--- src/rtl/unloc_mech_moore.sv ---
// Serial combination-lock recogniser: one code bit per valid/ready handshake,
// Moore outputs give a one-cycle unlock/incorrect verdict per attempt.
module unloc_mech_moore #(
    parameter logic [3:0] CODE = 4'b1011
) (
    input  logic clk,
    input  logic rstn,
    input  logic ser_val,
    input  logic ser_data,
    output logic ser_ready,
    output logic output_val,
    output logic output_data
);

    // Left local so verification can reach dut.state / dut.IDLE directly.
    typedef enum logic [2:0] {
        IDLE,
        STATE_A,
        STATE_B,
        STATE_C,
        STATE_D,
        INCORRECT
    } state_t;

    state_t state;
    state_t state_d;
    logic   accept;

    // ser_ready decodes from state only, so this has no input-to-output path.
    assign accept = ser_val && ser_ready;

    always_ff @(posedge clk or negedge rstn) begin
        if (!rstn) begin
            state <= IDLE;
        end else begin
            state <= state_d;
        end
    end

    always_comb begin
        state_d = state;
        case (state)
            IDLE: begin
                if (accept) state_d = (ser_data == CODE[3]) ? STATE_A : INCORRECT;
            end
            STATE_A: begin
                if (accept) state_d = (ser_data == CODE[2]) ? STATE_B : INCORRECT;
            end
            STATE_B: begin
                if (accept) state_d = (ser_data == CODE[1]) ? STATE_C : INCORRECT;
            end
            STATE_C: begin
                if (accept) state_d = (ser_data == CODE[0]) ? STATE_D : INCORRECT;
            end
            // Verdict states last one cycle and never consume a bit.
            STATE_D:   state_d = IDLE;
            INCORRECT: state_d = IDLE;
            default:   state_d = IDLE;
        endcase
    end

    always_comb begin
        ser_ready   = 1'b1;
        output_val  = 1'b0;
        output_data = 1'b0;
        case (state)
            STATE_D: begin
                ser_ready   = 1'b0;
                output_val  = 1'b1;
                output_data = 1'b1;
            end
            INCORRECT: begin
                ser_ready   = 1'b0;
                output_val  = 1'b1;
                output_data = 1'b0;
            end
            default: begin
                ser_ready   = 1'b1;
                output_val  = 1'b0;
                output_data = 1'b0;
            end
        endcase
    end

endmodule

--- config.mk ---
export PLATFORM = ihp-sg13g2
export DESIGN_NAME = unloc_mech_moore
export DESIGN_NICKNAME = d
export VERILOG_FILES = /design/src/rtl/unloc_mech_moore.sv
export SDC_FILE = /design/constraint.sdc
export NUM_CORES = 1
export LEC_CHECK = 0
export BUFFER_PORTS_ARGS = -buffer_cell sg13g2_buf_2
export CORE_AREA = 22 22 85 88
export CTS_CLUSTER_SIZE = 8
export DETAILED_ROUTE_END_ITERATION = 7
export DIE_AREA = 0 0 107 110
export MAX_ROUTING_LAYER = Metal4
export SETUP_SLACK_MARGIN = 0.3
export SLEW_MARGIN = 20
export SYNTH_ARGS = -nofsm -noshare
export SYNTH_HDL_FRONTEND = slang
export SYNTH_SLANG_ARGS = --single-unit
export TNS_END_PERCENT = 20
--- constraint.sdc ---
create_clock -name clk -period 0.85 [get_ports clk]
set_clock_uncertainty 0.1 [all_clocks]
set_input_delay 0.0425 -clock clk [delete_from_list [all_inputs] [get_ports clk]]
set_output_delay 0.0425 -clock clk [all_outputs]
set_load 0.05 [all_outputs]
# Word-level counts from Yosys, hierarchy flattened
# Cells that the tools add are included.
# classes
eq_ne,9
muxes,12
reduce_logical,4
# op_table
operator,n
$mux W3,7
$pmux W3 S4,1
$ne A2 B2 Y1 const B,4
$eq A3 B2 Y1 const B,2
$eq A3 B3 Y1 const B,2
$mux W1,4
$reduce_and A4 Y1,1
$eq A3 B1 Y1 const B,1
$logic_not A3 Y1,1
$reduce_or A2 Y1,1
$logic_and A1 B1 Y1,1
# totals
reg_bits,3
in_bits,4
out_inout_bits,3
wordCells,26

# Longest topological paths before layout
# Gate-level depths: netlist of run 1.
# depth
word_depth,6
ltp_mapped,3

# Least setup slack after synthesis of run 1
# OpenSTA, ideal clock, no wires.
# synth_path
path_type,register to output
start,register state[2]
end,output port output_data
arrival_time_ps,1102
t_required_ps,707
slack_ps,-395
path_stages_with_launch,4
n_path_buf,0
cell_sequence,dfrbpq_1 -> nor2b_2 -> inv_1 -> nor2_1
# synth_between
elab_chain_cells,2
# synth_rtl
item,line,source
"start, declared",25,state_t state;
"start signal, assigned",36,state <= state_d;
$eq A3 B3 Y1,66,case (state)
$mux W1,66,
"end, declared",12,output logic output_data
# Every way passes these cells.

# Worst setup path after layout of run 1
# Ends and elaborated chain as after synthesis.

==> run summary, run 1 <==
The count of nets left with antenna violations once routing finished came out at 0. The cell at the root of the clock tree is sg13g2_buf_2. The number of well taps is 0. Entering global routing, the biggest net connects 7 pins. The worst hold slack came out at -2.07 ps. The post-route non-filler standard cell count came out at 29.

Summed over all cells, the static leakage comes to 226 nW. The via count of the first global-routing pass is about 160. The number of distinct library cells after synthesis came out at 12. The TritonCTS buffer count came out at 3. The total overflow left after global routing is 0. For the pin with the worst max-slew slack, the measured transition is 125 ps. The number of hold violations in the final report is 3. The area of the die is about 12000 sq um. The y dimension of the die came out at roughly 110 um. Setup repair after global routing could not meet its margin everywhere. The clock latency on the worst-skew pair came out at ~130 ps. The final-report max-slew violation count is 0. Counting every instance in the synthesized netlist gives 18. The critical path goes through nor2b_2 -> inv_4 -> nor2_2 -> buf_8.

The global-route wire length before repair came out at a little over 1000 um. Dividing the detail-routed wire length by the instance count gives about 24 um. The number of flip-flops in the largest register came out at 3. The final net count came out at 34. Using the TritonRoute via totals, the vias-per-cell ratio works out to about 5.2. Across the run, the number of max-cap violations was 0. The top cell type's share of synthesized area came out at about half. The combined area of all synthesized cells is 296 sq um. The flow ran to the end, but the final reports show violations. Of all nets on the critical path, the largest fanout is 2.

The overall track demand over capacity in global routing is ~1.3%. On the worst path, the slowest cell contributes a delay of approximately 180 ps. Sorting the synthesized cells by area gives the leading types as sg13g2_dfrbpq_1 (50%), sg13g2_nor2b_2 (8.6%), sg13g2_nor2_1 (7.4%), sg13g2_nor3_2 (5.5%), sg13g2_xnor2_1 (4.9%). The synthesized netlist net count came out at 22.

The number of H-tree branching levels came out at 1. The worst path buffer plus inverter count is 2. The total vias in the final route came out at between 150 and 200.

Subtracting the final worst setup slack from the clock period gives between 700 and 800 ps. The slowest stage of the critical path belongs to the cell sg13g2_dfrbpq_2. Across the VDD grid, the largest voltage drop is between 2 and 3 mV. The width of the die is approximately 110 um. The critical path required time is just over 700 ps. The largest registers in the layout are state: 3 flops.

The floorplan row count came out at 17. Ranked by flip-flop count, first place goes to state. For this run, the detailed router's first-pass iteration total came to 1. Data on the critical path arrives at its endpoint at ~640 ps. The worst slack at placement is between 100 and 150 ps.

Summed over all instances, the cell type with the most area after synthesis is sg13g2_dfrbpq_1. In this run the tightest slew margin relative to its limit is between 90% and 100%. The fmax is between 1 and 1.5 GHz. The register clock-pin slew on the reported worst setup and hold paths is about 30 ps. The fraction of layout cells with a size suffix above 1 is 51.7%. The worst setup path is launched from a register.

Across all register-to-register paths, the minimum setup slack is 130 ps. The max-fanout violation count was 0. The period utilization is ~92%.

The worst min-delay path category is input pin to async pin. For this design the top-level I/O count stands at 7. STA classifies the critical path endpoint as an output pin.

The number of warnings printed during yosys synthesis is 1. The setup path with the least slack is of type register to output pin. The TritonCTS clock tree is built. The per-instance average area after synthesis is between 15 and 20 sq um. The synthesized flop and latch total is 3.

At the end of routability-driven placement, the weighted congestion stood at 0.590. The total length of routed wires is 696 um. The maximum clock insertion buffer count came out at 2.

The register area share after synthesis came out at roughly 50%. Setup violations remaining at the end of the flow were counted as 0. The half-perimeter wire length after placement came out at 577 um.

The starting density of the core is between 7 and 8%. The number of diodes added for antenna fixing is 0. The total placed cells including tap cells is 24. The power per standard cell area is approximately 1600 nW/um^2. The count of input and output buffers is 6. The number of design rule violations left after detail routing is 0. The post-synthesis to final-layout area growth is 40.5%. The number of antenna violations at the first check in global routing came out at 0.

For this design, the sink count on the clock tree is 3. The checks that failed: hold timing. The kind of cell with the highest combined delay along the critical path is simple AND/OR/NAND/NOR gates. The setup slack after layout is 65.7 ps.

The standard cell core area came out at just over 4000 sq um. In this run, the number of DRC markers left after iteration 0 of detailed routing was 0.
[worst reg2reg max path, stage by stage, from the launching register on]
cell	delay, ps
sg13g2_dfrbpq_1	220
sg13g2_xnor2_1	110
sg13g2_and3_1	140
sg13g2_nor3_2	30
[kinds of logic after synthesis]
kind of cell / count (synthesis) / share of synthesized area [%]
AOI/OAI and AO/OA: 2 / 6.13
DFF: 3 / 49.7
buffers and inverters: 2 / 3.68
and+or+nand+nor: 10 / 35.6
xor gates and xnor gates: 1 / 4.91
[synth_stat cells]
cell             number
sg13g2_nor2_1         3
sg13g2_xnor2_1        1
sg13g2_nor3_2         1
sg13g2_dfrbpq_1       3
sg13g2_nor2b_2        2
sg13g2_inv_1          2
sg13g2_and2_1         1
sg13g2_nor4_1         1
sg13g2_a21oi_1        1
sg13g2_and3_1         1
sg13g2_nand3_1        1
sg13g2_o21ai_1        1
[final timing paths]
check / from / endpoint / cells after the start
min in group clk: ser_val / state[2] / 3
setup reg to reg: state[1] / state[0] / 3
max in group asynchronous: rstn / state[0] / 1
hold / removal: rstn / state[2] / 1
setup / recovery: state[2] / output_data / 4
hold reg to reg: state[2] / state[1] / 2
[metal layers]
layer	wire (um)	global-route usage, %	up-vias
Metal1	-	-	84
Metal2	246	1.43	68
Metal3	449	2.20	0
Metal4	0	0	0
Metal5	0	-	-
[where the power goes]
part / internal (mW) / switching, mW
logic: 0.0957 / 0.133
clock network: 0.0724 / 0.0473
registers: 0.264 / 0.0390
total: 0.432 / 0.220
[per-stage QoR]
stage               setup TNS, ps  util (%)  hold slack [ps]  total power, mW  instance area, sq um
floorplan                   -80.2         -             39.5            0.454                   307
detailed placement              0      8.94              130            0.517                   361
CTS                             0      10.3            -4.43            0.661                   415
global placement                0      8.94              131            0.503                   361
finish                          0      10.3            -2.07            0.652                   415
global route                    0      10.3            -13.8            0.691                   415
[cells in the final DEF, fill, tap and decap left out]
cell             netlist  routed
sg13g2_dfrbpq_2        0       1
sg13g2_inv_4           0       1
sg13g2_dfrbpq_1        3       2
sg13g2_xnor2_1         1       1
sg13g2_inv_1           2       2
sg13g2_buf_8           0       1
sg13g2_nor4_1          1       1
sg13g2_a21oi_1         1       1
sg13g2_o21ai_1         1       1
sg13g2_nor3_2          1       1
sg13g2_nor2_1          3       2
sg13g2_and3_1          1       1
sg13g2_buf_2           0       8
sg13g2_nand3_1         1       1
sg13g2_buf_1           0       1
sg13g2_nor2b_2         2       2
sg13g2_and2_1          1       1
sg13g2_nor2_2          0       1
[repair_timing]
item                                    CTS  global route
pin swaps                                 1             0
setup buffers                             1             0
gates resized for setup                   2             0
endpoints found under the hold margin     3             3
endpoints found under the setup margin    6             6
[final cells by class]
type                       instances  area, sq um
fill                             319         3630
sequential                         3          149
multi-input combinational         13          142
timing repair buffer               7         76.2
clock buffer                       3         27.2
inverter                           2         16.3
clock inverter                     1         5.44
(Power assumes the default switching activity.)
==> inputs of run 2 (changes only) <==
--- a/config.mk
+++ b/config.mk
@@ -7,6 +7,7 @@
 export LEC_CHECK = 0
 export BUFFER_PORTS_ARGS = -buffer_cell sg13g2_buf_2
 export CORE_AREA = 22 22 85 88
+export CTS_BUF_LIST = sg13g2_buf_8
 export CTS_CLUSTER_SIZE = 8
 export DETAILED_ROUTE_END_ITERATION = 7
 export DIE_AREA = 0 0 107 110
==> run summary, run 2 (same netlist as run 1, synthesis figures left out) <==
The count of nets left with antenna violations after detail routing is 0 (unchanged). The max-fanout violation count is 0 (unchanged). The path class of the tightest hold or removal check is input pin to async pin.

The first-pass detailed-route iteration total came to 1 (unchanged). The relative max-transition margin is 94.9% (about the same). The power share of the sequential group was 35.2% (-11 points). The worst endpoint data arrival time is 620 ps (-20 ps). The number of hold violations in the final report is 0 (-3).

The remaining global-route overflow is 0 (unchanged). The combinational group share of total power came out at 26.6% (-8.5 points). The period utilization is 89.6% (-2.7 points). The number of fill cells in the layout came out at 316 (-0.94%).

The via-per-instance ratio is 5.24 (unchanged). The register clock-pin slew on the reported worst setup and hold paths is 20 ps (about the same). The critical path required time is 710 ps (about the same). The final net count came out at 34 (unchanged). state holds more flip-flops than any other register.

The max-capacitance violation count is 0 (unchanged). The power spent charging and discharging nets came to 0.240 mW (+9.3%). The total length of routed wires came out at 688 um (-1.1%).

The worst path buffer plus inverter count was 2 (unchanged). After clock tree synthesis, the flow added hold-fix buffers numbering 0. The y dimension of the die came out at 110 um (unchanged). The total placed cells including tap cells is 24 (unchanged).

The switching power share of the total came out at 27.9% (-5.9 points). The routed wire length on Metal3 came out at 447 um (-0.45%). The maximum number of pins on one net before global-route repair came out at 7 (unchanged). In the final layout, the registers with the most flip-flops are state: 3 flops. The TritonCTS buffer count came out at 3 (unchanged). The number of diodes added for antenna fixing came out at 0 (unchanged). The relative contribution of the clock network to total power was 38.2% (+20 points).

The via count of the first global-routing pass is 164 (unchanged). The starting density of the core is 7.32% (unchanged). The width of the die was 107 um (unchanged). The number of antenna violations at the first check in global routing was 0 (unchanged). The total clock sinks came out at 3 (unchanged). The final period demand of the worst path came out at 761 ps (-23.1 ps).

The detailed-routed wire length on Metal4 is 0 um (unchanged). The minimum setup slack among reg-to-reg paths is 140 ps (about the same). The final weighted congestion in routability-driven placement was 0.590 (unchanged).

The power per standard cell area came out at 1880 nW/um^2 (+20%). The number of well taps came out at 0 (unchanged). The worst ir drop on vdd is 2.55 mV (about the same). The area of the die is 11800 sq um (unchanged). The total vias in the final route came out at 152 (unchanged). The detailed-routing wirelength on Metal2 is 241 um (-2.0%).

The run finished with clean final reports. The worst stage delay on the critical path is 180 ps (about the same). The worst reg2reg path startpoint is state[1]. The root buffer cell chosen for the clock tree is sg13g2_buf_8. STA classifies the critical path endpoint as an output pin.

The post-synthesis to final-layout area growth is 55.2%. The floorplan row count was 17 (unchanged). Leaving out fill and tap cells, the most frequent cells in the layout are sg13g2_buf_2 (5), sg13g2_buf_8 (4).

The endpoint identified for the worst register-to-register timing path is state[0]. Setup repair after global routing could not meet its margin everywhere. The highest net fanout along the worst path came out at 2 (unchanged). The count of final setup violators is 0 (unchanged).

The clock latency on the worst-skew pair came out at 120 ps (about the same). The count of input and output buffers is 6 (unchanged). The number of H-tree branching levels was 1 (unchanged). The library cell used most frequently in the layout, excluding fill and tap cells, is sg13g2_buf_2. The fraction of layout cells with a size suffix above 1 is 51.7% (unchanged).

The global-route wire length before repair came out at 1020 um (unchanged). STA classifies the critical path startpoint as a register. The number of design-rule violations left by the first detailed-router iteration is 0 (unchanged). The setup slack after layout is 88.7 ps (+23.1 ps). In this design, the largest share of critical-path delay is due to simple AND/OR/NAND/NOR gates.

The number of cells on the worst reg-to-reg path was 3 (unchanged). The boundary pin count is 7 (unchanged). The largest individual stage delay along the critical path comes from the cell sg13g2_dfrbpq_2. The signal on the critical path passes through nor2b_2 -> inv_4 -> nor2_2 -> buf_8. The overall track demand over capacity in global routing came out at 1.29% (unchanged).

The number of flip-flops in the largest register is 3 (unchanged). The worst slack at placement came to 127 ps (unchanged). The transition time at the pin with the least slew margin is 127 ps (+1.87 ps). The TritonCTS clock tree is built. The worst setup path is of the register to output pin kind. The post-route non-filler standard cell count is 29 (unchanged). The number of design rule violations left after detail routing came out at 0 (unchanged). The fmax came to 1.31 GHz (+3.0%). The mean routed wirelength per cell was 23.7 um (-1.1%). The half-perimeter wire length after placement came to 577 um (unchanged).

The maximum clock insertion buffer count came out at 2 (unchanged). The standard cell core area is 4040 sq um (unchanged). The final-report max-slew violation count is 0 (unchanged). The cell-internal power is 0.622 mW (+44%).

The static leakage was 225 nW (-0.55%).
## run 2: cell types whose count changed in the layout (fill, tap and decap cells not counted)
cell | previous run | this run
sg13g2_buf_2 | 8 | 5
sg13g2_buf_8 | 1 | 4
## run 2: worst reg2reg max path, stage by stage, from the launching register on
cell	delay (ps)
sg13g2_dfrbpq_1	210
sg13g2_xnor2_1	110
sg13g2_and3_1	140
sg13g2_nor3_2	30
## run 2: worst max path at each step
stage	from	to	slack (ps)	cells past startpoint
floorplan	state[2]	output_data	-80	3
global placement	state[2]	output_data	140	4
detailed placement	state[2]	output_data	130	4
CTS	state[2]	output_data	80	4
global route	state[2]	output_data	50	4
finish	state[2]	output_data	90	4
## run 2: power groups by stage
| stage | combinational (mW) | clock (mW) | sequential [mW] |
|---|---|---|---|
| 2_1_floorplan | 0.153 | 0 | 0.301 |
| 3_3_place_gp | 0.196 | 0 | 0.307 |
| 3_5_place_dp | 0.202 | 0 | 0.315 |
| 4_1_cts | 0.233 | 0.331 | 0.306 |
| 5_1_grt | 0.244 | 0.346 | 0.313 |
| 6_report | 0.229 | 0.329 | 0.304 |
## run 2: area by class of cell
| type | instances | area (sq um) | share of cell area [%] |
|---|---|---|---|
| flip-flops and latches | 3 | 149 | 32.4 |
| repair buffers | 7 | 76.2 | 16.6 |
| multi-input cells | 13 | 142 | 30.8 |
| clock inverters | 1 | 5.44 | 1.19 |
| clock buffers | 3 | 70.8 | 15.4 |
| inverters | 2 | 16.3 | 3.56 |
## run 2: what timing repair did
action / in CTS / in global routing
pin swaps: 1 / 0
setup buffers: 1 / 0
endpoints found under the setup margin: 6 / 6
resized for setup: 2 / 0
## run 2: per-layer routing
layer,up-vias,part of all wire (%),GRT usage [%]
Metal5,-,0,-
Metal4,0,0,0
Metal3,0,65,2.20
Metal2,68,35,1.43
Metal1,84,-,-
## run 2: metrics by stage
stage	setup TNS, ps	hold WS (ps)	cell area, sq um	power (mW)	util (%)
after global routing	0	14.9	459	0.903	11.4
final	0	16.6	459	0.862	11.4
after detailed placement	0	130	361	0.517	8.94
after CTS	0	15.7	459	0.871	11.4
after floorplan	-80.2	39.5	307	0.454	-
after global placement	0	131	361	0.503	8.94
